`src/rtl/vga_timing_pkg.sv`:
```
`default_nettype none
// ============================================================================
// Module      : vga_timing_pkg
// Description : Default 640x480 timing constants, FSM encoding and helpers
//               shared by the VGA receive monitor.
// Revision    : 1.0 - initial release
// ============================================================================
package vga_timing_pkg;

    localparam int c_h_sync  = 96;
    localparam int c_h_bp    = 48;
    localparam int c_h_vis   = 640;
    localparam int c_h_total = 800;
    localparam int c_v_sync  = 2;
    localparam int c_v_bp    = 33;
    localparam int c_v_vis   = 480;
    localparam int c_v_total = 525;

    localparam int c_cnt_w   = 11;

    typedef enum logic [1:0] {
        ST_SEARCH  = 2'd0,
        ST_MEASURE = 2'd1,
        ST_LOCKED  = 2'd2
    } state_t;

    // Half-open interval test: lo <= val < hi
    function automatic logic in_span(input logic [c_cnt_w-1:0] val,
                                     input logic [c_cnt_w-1:0] lo,
                                     input logic [c_cnt_w-1:0] hi);
        return (val >= lo) && (val < hi);
    endfunction

endpackage
`default_nettype wire

```
`src/rtl/vga_axis_tracker.sv`:
```
`default_nettype none
// ============================================================================
// Module      : vga_axis_tracker
// Description : One timing axis: sync edge detect, position counter and
//               sync-low width measurement.
// Revision    : 1.0 - initial release
// ============================================================================
module vga_axis_tracker
    import vga_timing_pkg::*;
#(
    parameter int SYNC_WIDTH = 96
) (
    input  logic               clk,
    input  logic               rst,
    input  logic               i_sample,
    input  logic               i_sync,
    input  logic               i_step,
    output logic               o_fall,
    output logic               o_width_err,
    output logic [c_cnt_w-1:0] o_cnt,
    output logic [c_cnt_w-1:0] o_cnt_next
);

    localparam logic [c_cnt_w-1:0] c_width = c_cnt_w'(SYNC_WIDTH);

    logic               r_sync_prev;
    logic [c_cnt_w-1:0] r_cnt;
    logic [c_cnt_w-1:0] r_width;
    logic               w_rise;

    assign o_fall      = i_sample &  r_sync_prev & ~i_sync;
    assign w_rise      = i_sample & ~r_sync_prev &  i_sync;
    assign o_width_err = w_rise & (r_width != c_width);
    assign o_cnt       = r_cnt;

    always_comb begin
        o_cnt_next = r_cnt;
        if (o_fall) begin
            o_cnt_next = '0;
        end else if (i_step) begin
            o_cnt_next = r_cnt + 1'b1;
        end
    end

    // Width counts the falling sample as 1, then every step with sync still low
    always_ff @(posedge clk) begin
        if (rst) begin
            r_sync_prev <= 1'b1;
            r_cnt       <= '0;
            r_width     <= '0;
        end else if (i_sample) begin
            r_sync_prev <= i_sync;
            r_cnt       <= o_cnt_next;
            if (o_fall) begin
                r_width <= c_cnt_w'(1);
            end else if (i_step && !i_sync && (r_width != '1)) begin
                r_width <= r_width + 1'b1;
            end
        end
    end

endmodule
`default_nettype wire

```
`src/rtl/vga_rx_monitor.sv`:
```
`default_nettype none
// ============================================================================
// Module      : vga_rx_monitor
// Description : Locks onto an incoming VGA stream, recovers row/column of
//               visible pixels, checksums each frame and counts timing errors.
// Revision    : 1.0 - initial release
// ============================================================================
module vga_rx_monitor
    import vga_timing_pkg::*;
#(
    parameter int H_SYNC  = c_h_sync,
    parameter int H_BP    = c_h_bp,
    parameter int H_VIS   = c_h_vis,
    parameter int H_TOTAL = c_h_total,
    parameter int V_SYNC  = c_v_sync,
    parameter int V_BP    = c_v_bp,
    parameter int V_VIS   = c_v_vis,
    parameter int V_TOTAL = c_v_total
) (
    input  logic        clk,
    input  logic        reset,
    input  logic        pix_en,
    input  logic        hs,
    input  logic        vs,
    input  logic [2:0]  red,
    input  logic [2:0]  green,
    input  logic [1:0]  blue,
    output logic        locked,
    output logic        pixel_valid,
    output logic [10:0] row,
    output logic [10:0] column,
    output logic        frame_done,
    output logic [15:0] frame_sum,
    output logic [7:0]  err_count
);

    localparam logic [c_cnt_w-1:0] c_h_last  = c_cnt_w'(H_TOTAL - 1);
    localparam logic [c_cnt_w-1:0] c_v_last  = c_cnt_w'(V_TOTAL - 1);
    localparam logic [c_cnt_w-1:0] c_h_start = c_cnt_w'(H_SYNC + H_BP);
    localparam logic [c_cnt_w-1:0] c_h_end   = c_cnt_w'(H_SYNC + H_BP + H_VIS);
    localparam logic [c_cnt_w-1:0] c_v_start = c_cnt_w'(V_SYNC + V_BP);
    localparam logic [c_cnt_w-1:0] c_v_end   = c_cnt_w'(V_SYNC + V_BP + V_VIS);

    state_t             r_state, w_state_next;
    logic               r_meas_ok, w_meas_ok_next;
    logic               w_hs_fall, w_vs_fall, w_hs_width_err, w_vs_width_err;
    logic [c_cnt_w-1:0] r_hcnt, w_hcnt_next, r_vcnt, w_vcnt_next;
    logic               w_line_err, w_frame_err, w_timing_err;
    logic               w_is_locked, w_valid;
    logic [15:0]        r_sum, w_sum_next;
    logic               r_pixel_valid, r_frame_done;
    logic [c_cnt_w-1:0] r_row, r_column;
    logic [15:0]        r_frame_sum;
    logic [7:0]         r_err_count;

    vga_axis_tracker #(.SYNC_WIDTH(H_SYNC)) u_h_axis (
        .clk         (clk),
        .rst         (reset),
        .i_sample    (pix_en),
        .i_sync      (hs),
        .i_step      (pix_en),
        .o_fall      (w_hs_fall),
        .o_width_err (w_hs_width_err),
        .o_cnt       (r_hcnt),
        .o_cnt_next  (w_hcnt_next)
    );

    // Vertical axis advances one line per horizontal sync falling edge
    vga_axis_tracker #(.SYNC_WIDTH(V_SYNC)) u_v_axis (
        .clk         (clk),
        .rst         (reset),
        .i_sample    (pix_en),
        .i_sync      (vs),
        .i_step      (w_hs_fall),
        .o_fall      (w_vs_fall),
        .o_width_err (w_vs_width_err),
        .o_cnt       (r_vcnt),
        .o_cnt_next  (w_vcnt_next)
    );

    assign w_line_err   = w_hs_fall & (r_hcnt != c_h_last);
    assign w_frame_err  = w_vs_fall & (r_vcnt != c_v_last);
    assign w_timing_err = w_line_err | w_frame_err | w_hs_width_err | w_vs_width_err;
    assign w_is_locked  = (r_state == ST_LOCKED);
    assign w_valid      = w_is_locked
                        & in_span(w_hcnt_next, c_h_start, c_h_end)
                        & in_span(w_vcnt_next, c_v_start, c_v_end);
    assign w_sum_next   = r_sum + (w_valid ? {8'd0, red, green, blue} : 16'd0);

    always_comb begin
        w_state_next   = r_state;
        w_meas_ok_next = r_meas_ok;
        case (r_state)
            ST_SEARCH: begin
                if (w_vs_fall) begin
                    w_state_next   = ST_MEASURE;
                    w_meas_ok_next = 1'b1;
                end
            end
            ST_MEASURE: begin
                // The line closing the frame is judged on the same sample
                if (w_vs_fall) begin
                    if (r_meas_ok && !w_line_err && !w_frame_err) begin
                        w_state_next = ST_LOCKED;
                    end
                    w_meas_ok_next = 1'b1;
                end else if (w_line_err) begin
                    w_meas_ok_next = 1'b0;
                end
            end
            ST_LOCKED: begin
                if (w_timing_err) begin
                    w_state_next = ST_SEARCH;
                end
            end
            default: w_state_next = ST_SEARCH;
        endcase
    end

    always_ff @(posedge clk) begin
        if (reset) begin
            r_state   <= ST_SEARCH;
            r_meas_ok <= 1'b0;
        end else if (pix_en) begin
            r_state   <= w_state_next;
            r_meas_ok <= w_meas_ok_next;
        end
    end

    always_ff @(posedge clk) begin
        if (reset) begin
            r_sum         <= '0;
            r_frame_sum   <= '0;
            r_frame_done  <= 1'b0;
            r_pixel_valid <= 1'b0;
            r_row         <= '0;
            r_column      <= '0;
            r_err_count   <= '0;
        end else begin
            r_frame_done <= 1'b0;
            if (pix_en) begin
                r_pixel_valid <= w_valid;
                if (w_valid) begin
                    r_row    <= w_vcnt_next - c_v_start;
                    r_column <= w_hcnt_next - c_h_start;
                end
                if (w_is_locked && w_timing_err && (r_err_count != 8'hFF)) begin
                    r_err_count <= r_err_count + 8'd1;
                end
                if (w_vs_fall) begin
                    r_sum <= '0;
                    if (w_is_locked) begin
                        r_frame_sum  <= w_sum_next;
                        r_frame_done <= 1'b1;
                    end
                end else begin
                    r_sum <= w_sum_next;
                end
            end
        end
    end

    assign locked      = w_is_locked;
    assign pixel_valid = r_pixel_valid;
    assign row         = r_row;
    assign column      = r_column;
    assign frame_done  = r_frame_done;
    assign frame_sum   = r_frame_sum;
    assign err_count   = r_err_count;

endmodule
`default_nettype wire
```
`config.mk`:
```
export PLATFORM = asap7
export DESIGN_NAME = vga_rx_monitor
export DESIGN_NICKNAME = d
export VERILOG_FILES = /design/src/rtl/vga_timing_pkg.sv /design/src/rtl/vga_axis_tracker.sv /design/src/rtl/vga_rx_monitor.sv
export SDC_FILE = /design/constraint.sdc
export NUM_CORES = 1
export LEC_CHECK = 0
export ABC_AREA = 1
export BUFFER_PORTS_ARGS = -buffer_cell BUFx2_ASAP7_75t_R
export CORE_UTILIZATION = 49
export CORNER = BC
export CTS_BUF_LIST = BUFx8_ASAP7_75t_R
export DETAILED_ROUTE_END_ITERATION = 8
export MAX_ROUTING_LAYER = M5
export PLACE_DENSITY_LB_ADDON = 0.1
export REMOVE_ABC_BUFFERS = 1
export SYNTH_ARGS = -nofsm -noshare
export SYNTH_HDL_FRONTEND = slang
export SYNTH_HIERARCHICAL = 1
export SYNTH_MINIMUM_KEEP_SIZE = 0
export SYNTH_SLANG_ARGS = --single-unit
```
`constraint.sdc`:
```
# times in ps, capacitances in fF
create_clock -name clk -period 651 [get_ports clk]
set_clock_uncertainty 20 [all_clocks]
set_input_delay 97.65 -clock clk [delete_from_list [all_inputs] [get_ports clk]]
set_output_delay 97.65 -clock clk [all_outputs]
set_load 1 [all_outputs]
```
; ---- Word-level counts from Yosys, hierarchy flattened
; Cells that the tools add are included.
[op_classes]
n_eq_ne = 14
n_bitwise = 23
n_mux = 20
n_lt_le_gt_ge = 4
n_addsub = 8
n_reduce_logical = 26
[op_table]
columns = op, n
row1 = 11-bit 2-to-1 mux, 8
row2 = "11-bit by 1-bit adder with 11-bit output, second input constant", 4
row3 = "11-bit by 10-bit less-than comparator with 1-bit output, second input constant", 2
row4 = "11-bit by 10-bit inequality test with 1-bit output, second input constant", 2
row5 = "11-bit inequality test, second input constant", 2
row6 = 16-bit by 8-bit adder with 16-bit output, 1
row7 = 16-bit 2-to-1 mux, 1
row8 = 1-bit bitwise AND, 14
row9 = "11-bit by 6-bit greater-or-equal comparator with 1-bit output, second input constant", 1
row10 = "11-bit by 8-bit greater-or-equal comparator with 1-bit output, second input constant", 1
row11 = "11-bit by 2-bit inequality test with 1-bit output, second input constant", 1
row12 = "11-bit by 7-bit inequality test with 1-bit output, second input constant", 1
row13 = "11-bit by 6-bit subtractor with 11-bit output, second input constant", 1
row14 = "11-bit by 8-bit subtractor with 11-bit output, second input constant", 1
row15 = 1-bit logical AND, 10
row16 = "8-bit by 1-bit adder with 8-bit output, second input constant", 1
row17 = 2-bit 2-to-1 mux, 4
row18 = 8-bit 2-to-1 mux, 1
row19 = "2-bit inequality test, second input constant", 4
row20 = "8-bit inequality test, second input constant", 1
row21 = 2-bit AND reduction, 4
row22 = 1-bit inverter, 6
row23 = 2-bit one-hot mux with 3 select lines, 1
row24 = 2-bit nonzero test, 3
row25 = 12 further kinds, 20
[word_totals]
elab_cells = 110
output_inout_bits = 49
regBits = 113

; ---- Depth between registers and ports, before layout
; Gate-level depths: netlist of the first run.
[logic_depth]
ltp_word = 10
depth_mapped = 28

; ---- By module
; The synthesis of the first run kept the hierarchy.
[by_module_without_submodules]
columns = module, cells_per_inst, seq_area_each_um2, area_each_um2, instances
row1 = vga_rx_monitor, 560, 19.537, 64.794, 1
row2 = vga_axis_tracker (u_h_axis), 199, 6.707, 22.497, 1
row3 = vga_axis_tracker (u_v_axis), 199, 6.707, 22.482, 1

; ---- Least setup slack after synthesis of the first run
; No wires, ideal clock.
[synth_path]
path_kind = input to register
from = in hs
to = reg r_frame_sum[8] (netlist: frame_sum[8])
arrival_ps = 516.5
cell_stages = 25
path_slack_ps = 99.4
required_time_ps = 615.9
cell_sequence = INVx1 AND3x1 BUFx2 BUFx2 INVx1 NOR3x1 NAND3x1 OA21x2 NAND2x1 INVx1 NOR2x1 INVx1 NOR2x1 OAI21x1 NAND2x1 NOR3x2 BUFx12f AOI21x1 INVx2 NAND2x2 NOR2x2 AND2x2 AOI21x1 XOR2x1 OA21x2
[synth_via]
elab_chain_cells = 9
word_cells_on_any_way = 15
classes_between = add/sub (1) / order compare (4) / mux (4) / bitwise (4) / reduce/logical (2)
[synth_lines]
columns = element, line_no
row1 = start: declaration, vga_rx_monitor.sv:23  ; input logic hs,
row2 = 1-bit inverter (*), vga_axis_tracker.sv:31  ; assign o_fall = i_sample & r_sync_prev & ~i_sync;
row3 = 1-bit bitwise AND (*), vga_axis_tracker.sv:31
row4 = via w_hs_fall, vga_rx_monitor.sv:46  ; logic w_hs_fall, w_vs_fall, w_hs_width_err, w_vs_width_err;
row5 = 11-bit 2-to-1 mux (*), vga_axis_tracker.sv:40  ; end else if (i_step) begin
row6 = 11-bit 2-to-1 mux (*), vga_axis_tracker.sv:38  ; if (o_fall) begin
row7 = via w_vcnt_next[7], vga_rx_monitor.sv:47  ; logic [c_cnt_w-1:0] r_hcnt, w_hcnt_next, r_vcnt, w_vcnt_next;
row8 = 11-bit by 6-bit greater-or-equal comparator with 1-bit output or 11-bit by 10-bit less-than comparator with 1-bit output (tied branches), vga_timing_pkg.sv:31  ; return (val >= lo) && (val < hi);
row9 = 1-bit logical AND (*), vga_timing_pkg.sv:31
row10 = 1-bit bitwise AND (*), vga_rx_monitor.sv:87  ; & in_span(w_vcnt_next, c_v_start, c_v_end);
row11 = 8-bit 2-to-1 mux (*), vga_rx_monitor.sv:88  ; assign w_sum_next = r_sum + (w_valid ? {8'd0, red, green, blue} : 16'd0);
row12 = 16-bit by 8-bit adder with 16-bit output (*), vga_rx_monitor.sv:88
row13 = end signal: assignment, vga_rx_monitor.sv:153  ; r_frame_sum <= w_sum_next;
row14 = end: declaration, vga_rx_monitor.sv:53  ; logic [15:0] r_frame_sum;
; The timed path passes the listed nets; every way through them passes the cells marked *.
; A chain may end at the register's enable or synchronous reset.

; ---- Final worst setup path of the first run
[layout_path]
from = in pix_en
to = reg r_sum[8]
[layout_via]
word_cells_on_any_way = 19
classes_between = add/sub (1) / order compare (4) / mux (6) / bitwise (6) / reduce/logical (2)
[layout_rtl]
columns = element, line_no
row1 = start: declaration, vga_rx_monitor.sv:22  ; input logic pix_en,
row2 = 1-bit bitwise AND (*) (2 in a row), vga_axis_tracker.sv:31
row3 = via w_vs_fall, vga_rx_monitor.sv:46
row4 = 11-bit 2-to-1 mux (*), vga_axis_tracker.sv:38
row5 = via w_vcnt_next[2], vga_rx_monitor.sv:47
row6 = 11-bit by 6-bit greater-or-equal comparator with 1-bit output or 11-bit by 10-bit less-than comparator with 1-bit output (tied branches), vga_timing_pkg.sv:31
row7 = 1-bit logical AND (*), vga_timing_pkg.sv:31
row8 = 1-bit bitwise AND (*), vga_rx_monitor.sv:87
row9 = 8-bit 2-to-1 mux (*), vga_rx_monitor.sv:88
row10 = 16-bit by 8-bit adder with 16-bit output (*), vga_rx_monitor.sv:88
row11 = 16-bit 2-to-1 mux (*), vga_rx_monitor.sv:150  ; if (w_vs_fall) begin
row12 = end signal: assignment, vga_rx_monitor.sv:157  ; r_sum <= w_sum_next;
row13 = end: declaration, vga_rx_monitor.sv:50  ; logic [15:0] r_sum, w_sum_next;
; Marks and branches as above.

==> results of run 1 <==
==> how the worst max path moves through the flow <==
stage | slack [ps] | endpoint
after floorplan | 70 | r_sum[7]
after global placement | 88 | r_sum[7]
after detailed placement | 86 | r_sum[7]
after CTS | 137 | r_sum[8]
after global routing | 117 | r_sum[7]
final | 134 | r_sum[8]
==> final cells by class <==
cell class / count / share of cell area, %
multi-input cells: 601 / 54.2
repair buffers: 67 / 4.17
inverters: 211 / 7.92
well taps: 110 / 2.69
clock inverters: 15 / 0.965
flip-flops and latches: 113 / 27.6
clock buffers: 17 / 2.49
==> registers in the layout (all words and copies together), names as in the netlist <==
name and flops:
frame_sum 16, r_sum 16, column 11, row 11, u_h_axis/o_cnt 11, u_h_axis/r_width 11, u_v_axis/o_cnt 11, u_v_axis/r_width 11
err_count 8, r_state 2, frame_done 1, pixel_valid 1, r_meas_ok 1, u_h_axis/r_sync_prev 1, u_v_axis/r_sync_prev 1
==> cells by family after synthesis <==
logic type / after synthesis / synth area share, %
compound gates: 280 / 27.9
xor+xnor: 17 / 2.51
buf+inv: 244 / 11.1
flops: 113 / 30.0
simple gates: 304 / 28.5
==> through the flow <==
| step | hold WS (ps) | setup WS, ps | utilization, % |
|---|---|---|---|
| 4_1_cts | 16.7 | 137 | 53.9 |
| 5_1_grt | 17.6 | 117 | 53.9 |
| 6_report | 16.4 | 134 | 53.9 |
| 3_3_place_gp | 16.2 | 87.7 | 52.1 |
| 2_1_floorplan | 15.1 | 70.0 | - |
| 3_5_place_dp | 16.3 | 86.3 | 52.1 |
==> layer usage <==
metal,up-vias,global-route usage [%],routed length [microns]
M6,0,-,0
M7,-,-,0
M1,3140,-,-
M3,210,17.3,949
M4,54,1.98,98
M5,0,2.24,47
M2,3931,20.4,845
==> placed cells by master (no fill, tap or decap), types with 24 or more instances in the layout <==
master	count
AND2x2_ASAP7_75t_R	24
AND3x1_ASAP7_75t_R	33
AO21x1_ASAP7_75t_R	51
AOI21x1_ASAP7_75t_R	83
BUFx2_ASAP7_75t_R	61
DFFHQNx1_ASAP7_75t_R	113
INVx1_ASAP7_75t_R	200
NAND2x1_ASAP7_75t_R	87
NOR2x1_ASAP7_75t_R	84
OA21x2_ASAP7_75t_R	69
OAI21x1_ASAP7_75t_R	62
==> report_power, final <==
| part | total (uW) | switching (uW) | internal (uW) |
|---|---|---|---|
| Combinational | 79.1 | 49.9 | 29.2 |
| Sequential | 274 | 6.41 | 268 |
| Clock | 248 | 119 | 129 |
==> impl.org, run 1 <==
** Synthesis
- Dividing the synthesized area by the synthesized cell count gives 0.115 sq um.
- Synthesis-stage register bit count :: between 100 and 150
- Summed over all instances, the cell type with the most area after synthesis is DFFHQNx1_ASAP7_75t_R.
- The commonest cells after synthesis are 199 x INVx1_ASAP7_75t_R, 113 x DFFHQNx1_ASAP7_75t_R, 87 x NAND2x1_ASAP7_75t_R.
- Synthesis produced roughly 960 cells.
- After synthesis, the cell types taking the most area are DFFHQNx1_ASAP7_75t_R 30%, AOI21x1_ASAP7_75t_R 8.8%, INVx1_ASAP7_75t_R 7.9%.
- In this run the cell area of the synthesized design comes to about 110 sq um.
- Area fraction of the dominant cell type after synthesis :: 30.0%
- Cell variety after synth :: 38
- Syn. warnings :: 34
- Fraction of the yosys area taken by sequential cells :: 30.0%
- For this run, asynchronously set or reset flops after synthesis account for 0%.
- The most common cell in the synthesized netlist is INVx1_ASAP7_75t_R.
- In the synthesized netlist the dominant register cell turns out to be DFFHQNx1_ASAP7_75t_R.

** Worst setup path
- In this run the register-to-register setup slack is around 170 ps.
- Nature of the critical path endpoint :: register
- Cell with the largest stage delay on the worst path :: OR3x1_ASAP7_75t_R
- Critical path peak fanout :: 14
- The most numerous cell type found on the critical path is AOI21x1_ASAP7_75t_R.
- Stages on worst setup path :: 20
- The most critical setup path has its startpoint at pix_en.
- In this design, the stage delay of the slowest critical-path cell is between 50 and 60 ps.
- Number of buffers and inverters on the critical path :: 5
- Family of cells with the greatest summed delay on the critical path :: simple AND/OR/NAND/NOR gates
- At the worst endpoint, the arrival time is 529 ps.
- Endpoint of the most critical register-to-register path :: r_sum[7]
- Launching element type of the critical path :: primary input
- Startpoint of the most critical register-to-register path :: u_h_axis/r_sync_prev
- Chain of cells forming the critical path :: BUFx2 > INVx2 > OR3x1 > INVx1 > NOR2x1 > OA21x2 > AOI21x1 > INVx1 > OAI21x1 > NAND2x1 > NOR3x2 > NAND3x1 > NAND2x2 > NOR2x2 > INVx2 > OAI21x1 > AOI21x1 > XOR2x1 > NAND2x1 > AOI21x1
- Path depth of the worst reg2reg path :: 23
- The worst setup path is of the in -> reg kind.
- Data on the critical path is required at its endpoint by 662 ps.

** Die
- The die is 17.0 microns wide.
- For this design the top-level I/O count stands at 62.
- Core Rows :: 55
- Chip Height :: 17.0 microns
- The die covers 288 sq um.
- Placeable core region :: roughly 220 sq um
- For this configuration, the core starts out at a cell density of slightly below 50%.

** Clock network
- Counting every sink on the clock net gives 113.
- Max Root-Sink Buffers :: 2
- Once the clock tree was built, the resizer swapped 0 gates to a different size.
- The clock reaches the later pin of the worst-skew pair after approximately 47 ps.
- Post-CTS timing repair inserted 0 buffers for setup.
- Clock tree from TritonCTS :: done
- Post-CTS Hold Buffers :: 0
- Number of CTS-inserted buffers :: 17
- The H-tree generated during clock tree synthesis spans 4 levels.
- The tree is rooted in a BUFx8_ASAP7_75t_R.
- After clock tree synthesis, the clock-pin slew on the worst setup and hold paths is approximately 12 ps.

** Routing
- The first detailed-routing pass took 4 iterations.
- The count of nets left with antenna violations once routing finished came out at 0.
- Drt wl/cell :: 1.71 microns
- DRC violation count after routing :: 0
- Detailed routing inserted a total of 7,335 vias.
- Total routed wirelength :: 1940 microns
- Average vias per placed instance :: 6.47
- Iter 0 DRT Violations :: 82

** Layout
- Number of nets in the layout :: 1,024
- 0 antenna diodes ended up in the layout.
- Area growth, synth to finish :: 8.71%
- Area of combinational cells with multiple inputs :: about 65 sq um
- Number of filler cells placed in the layout :: roughly 1,300
- Share of final-layout standard cells stronger than drive strength 1 :: 24.9%
- Summing all flip-flop and latch instances after layout gives 33.0 sq um.
- Final instance count without filler cells :: 1,134
- Post-route standard cell area excluding fillers :: 119 sq um

** Run
- Max cap viols :: 0

** Timing
- In this run the tightest slew margin relative to its limit is between 40% and 50%.
- Final Critical Period :: around 520 ps
- For this run, the top clock speed supported by timing is 1.93 GHz.
- Final setup vio count :: 0
- Slew Limit Fails :: 0
- The hold violation count in the final report came to 0.
- Slew @ Worst Pin :: 170 ps
- Adding up every negative setup slack in the final design gives 0 ps.
- Setup repair after global routing left no endpoint under its margin.
- Fraction of the cycle the final worst path needs :: 79.5%

** Global routing
- First-pass GRT wire length :: 3250 microns
- After global routing the overflow that remains totals 0.
- Number of global-route vias before repair :: 6,928
- Largest net degree at the start of global routing :: 47
- Global routing used 11.2% of the available tracks across all layers.

** Hold path
- Hold EP :: column[4]
- Cell depth of the worst min-delay path :: 1
- Type of the most critical hold path :: reg -> reg
- The worst hold path begins at column[4].

** Placement
- After legalization and detailed placement, the total HPWL measured roughly 1400 microns.
- At the end of routability-driven placement, the weighted congestion stood at 0.627.
- The count of buffers added on input and output ports is between 60 and 70.
- Once placement completed, the tool counted placed cells totaling 1,102.
- Dpl cell area :: between 100 and 150 sq um

** Power
- Post-layout total power :: between 600 and 700 uW
- For this design the static power due to leakage is around 0.075 uW.
- Pwr dens :: 5040 nW/um^2
- VDD IR-drop max :: roughly 1.8 mV

** Run status
- The run finished with clean final reports.
(Power assumes the default switching activity.)
==> run 2, diff against run 1 <==
==> constraint.sdc (replaced) <==
# times in ps, capacitances in fF
create_clock -name clk -period 430 [get_ports clk]
set_clock_uncertainty 20 [all_clocks]
set_input_delay 64.5 -clock clk [delete_from_list [all_inputs] [get_ports clk]]
set_output_delay 64.5 -clock clk [all_outputs]
set_load 1 [all_outputs]
==> impl.org, run 2 (same netlist as run 1, synthesis figures left out) <==
** Run status
- Result of the run :: finished clean (unchanged)

** Timing
- The worst slew margin relative to its limit came to 60.4% (was 46.7%).
- Fraction of the cycle the final worst path needs :: between 90 and 100%
- The count of endpoints failing setup in the final report came to 0 (unchanged).
- The worst path setup slack after routing was 11.4 ps (was 134 ps).
- The count of pins over their slew limit is 0 (unchanged).
- Achievable clock frequency :: 2.39 GHz
- Post-Route Hold Slack :: 12.3 ps (was 16.4 ps)
- Unrepaired setup endpoints after global routing :: yes (was no)
- The hold violation count in the final report was 0 (unchanged).
- Final Critical Period :: 419 ps
- The measured slew at the worst slew-check pin came to 127 ps (was 170 ps).

** Routing
- Total routed wirelength :: 2010 microns (was 1940 microns)
- Residual antenna-violating net count after detailed routing :: 0 (unchanged)
- The via count came to 7,881 (was 7,335).
- Average vias per placed instance :: 6.32 (was 6.47)
- The first-pass iteration count of the detailed router is 2 (was 4).
- The number of remaining DRC errors came to 0 (unchanged).
- The routed length per instance is 1.61 microns (was 1.71 microns).
- Iter 0 DRT Violations :: 134 (was 82)

** Clock network
- The deepest level of the CTS H-tree was 4 (unchanged).
- The number of clock sinks was 113 (unchanged).
- Clock tree from TritonCTS :: done (unchanged)
- Number of CTS-inserted buffers :: 17 (unchanged)
- Max Root-Sink Buffers :: 2 (unchanged)
- The clock latency on the worst-skew pair came to 48 ps (was 47 ps).
- Clock slew at the register clock pins of the worst setup and hold paths :: 12 ps (about the same)
- The cell at the root of the clock tree was BUFx8_ASAP7_75t_R (unchanged).

** Die
- The area of the die came to 288 sq um (unchanged).
- The die width is 17.0 microns (unchanged).
- Placeable core region :: 221 sq um (unchanged)
- The die boundary height came to 17.0 microns (unchanged).
- Total I/O pin count :: 62 (unchanged)
- Core Rows :: 55 (unchanged)
- Initial cell density of the core :: 49.6% (unchanged)

** Power
- P_leak :: 0.0900 uW (was 0.0750 uW)
- Post-layout total power :: 945 uW (was 602 uW)
- VDD IR-drop max :: 2.47 mV (was 1.78 mV)
- The power density over cell area was 7240 nW/um^2 (was 5040 nW/um^2).

** Worst setup path
- The worst path arrival time was 432 ps (was 529 ps).
- The kind of start point of the critical path was a register (was primary input).
- Required time at the endpoint of the critical path :: 443 ps (was 662 ps)
- Nature of the critical path endpoint :: register (unchanged)
- Start-to-end type of the worst setup path :: reg -> reg (was in -> reg)
- The top fanout value on the critical path came to 7 (was 14).

** Layout
- Number of nets in the layout :: 1,138 (was 1,024)
- The most common library cell in the layout ignoring fill and taps is INVx1_ASAP7_75t_R (unchanged).
- Commonest cells after routing, fill and taps aside: 196 x INVx1_ASAP7_75t_R, 111 x DFFHQNx1_ASAP7_75t_R, 111 x BUFx3_ASAP7_75t_R, 85 x NAND2x1_ASAP7_75t_R (was 200 x INVx1_ASAP7_75t_R, 113 x DFFHQNx1_ASAP7_75t_R, 87 x NAND2x1_ASAP7_75t_R, 84 x NOR2x1_ASAP7_75t_R, 83 x AOI21x1_ASAP7_75t_R).
- The ratio of cells with drive above 1 in the final layout was 33.3% (was 24.9%).
- Area of combinational cells with multiple inputs :: 65.1 sq um (was 64.6 sq um)
- Area used by sequential logic in the layout :: 33.0 sq um (about the same)
- Area growth, synth to finish :: 18.9% (was 8.71%)
- The count of antenna diodes in the layout came to 0 (unchanged).
- The filler cell count was 1,262 (was 1,276).

** Run
- Max cap viols :: 0 (unchanged)

** Placement
- The final RePlAce weighted congestion came to 0.624 (was 0.627).
- The number of buffers inserted by port buffering was 61 (unchanged).
- The detailed-placement wirelength estimate is 1570 microns (was 1440 microns).
- Dpl ws :: -44.4 ps (was 86.3 ps)

** Global routing
- The via count of the first global-routing pass is 7,452 (was 6,928).
- The maximum number of pins on one net before global-route repair came to 47 (unchanged).
- Overall routing resource usage :: 11.7% (was 11.2%)
- Global-route congestion overflow total :: 0 (unchanged)
- First-pass GRT wire length :: 3370 microns (was 3250 microns)

** Hold path
- The class of the tightest hold or removal check is in -> reg (was reg -> reg).
-- run 2: timing repair --
item	CTS	global route
setup buffers	0	9
hold buffers	0	0
endpoints found under the hold margin	0	0
cloned	0	0
pin swaps	2	23
resized for setup	1	11
endpoints found under the setup margin	1	21
-- run 2: final timing paths --
| kind | depth (start not counted) | start | slack [ps] | end |
|---|---|---|---|---|
| hold / removal | 2 | pix_en | 12 | u_h_axis/o_cnt[3] |
| setup reg to reg | 22 | u_h_axis/o_cnt[5] | 11 | r_sum[8] |
| setup / recovery | 22 | u_h_axis/o_cnt[5] | 11 | r_sum[8] |
| hold reg to reg | 1 | column[4] | 16 | column[4] |
-- run 2: report_power, final --
part / leakage (uW) / switching [uW] / internal, uW
clock: 0.00355 / 169 / 220
sequential: 0.0186 / 9.21 / 406
combinational: 0.0678 / 81.1 / 59.3
-- run 2: layout make-up --
type / count / share of cell area [%]
inverters: 211 / 7.29
well taps: 110 / 2.46
clock buffers: 20 / 2.68
flip-flops and latches: 113 / 25.3
multi-input cells: 601 / 49.9
clock inverters: 11 / 0.592
repair buffers: 181 / 11.9
-- run 2: critical path, stage by stage, from the launching register on --
cell                  delay (ps)
DFFHQNx1_ASAP7_75t_R          40
INVx1_ASAP7_75t_R             19
NAND2x1_ASAP7_75t_R           13
NOR2x1_ASAP7_75t_R            11
NAND2x1_ASAP7_75t_R           23
BUFx3_ASAP7_75t_R             20
NAND3x1_ASAP7_75t_R           10
INVx1_ASAP7_75t_R             14
NOR2x2_ASAP7_75t_R            13
NAND2x1_ASAP7_75t_R           14
NAND2x1_ASAP7_75t_R           14
NAND3x2_ASAP7_75t_R           16
NOR3x2_ASAP7_75t_R            20
BUFx6f_ASAP7_75t_R            22
AOI21x1_ASAP7_75t_R           14
INVx2_ASAP7_75t_R              9
NAND2x2_ASAP7_75t_R           12
NOR2x2_ASAP7_75t_R            12
AND2x2_ASAP7_75t_R            18
AOI21x1_ASAP7_75t_R           22
XOR2x1_ASAP7_75t_R            24
NAND2x1_ASAP7_75t_R           10
AOI21x1_ASAP7_75t_R           10
-- run 2: per-layer routing --
layer	share of wire, %	vias up	track usage (%)	wire length [microns]
M3	50	231	18.5	1000
M1	-	3364	-	-
M4	5.2	50	2.34	105
M2	42	4236	20.6	849
M5	2.2	0	2.19	45
M7	0	-	-	0
M6	0	0	-	0
-- run 2: stage by stage --
step | instances | instance area [sq um] | TNS, ps | utilization (%)
after global placement | 1207 | 125 | -845 | 56.4
after floorplan | 925 | 107 | -4992 | -
after global routing | 1247 | 131 | -82.8 | 59.0
final | 1247 | 131 | 0 | 59.0
after CTS | 1238 | 129 | 0 | 58.4
after detailed placement | 1207 | 125 | -911 | 56.4
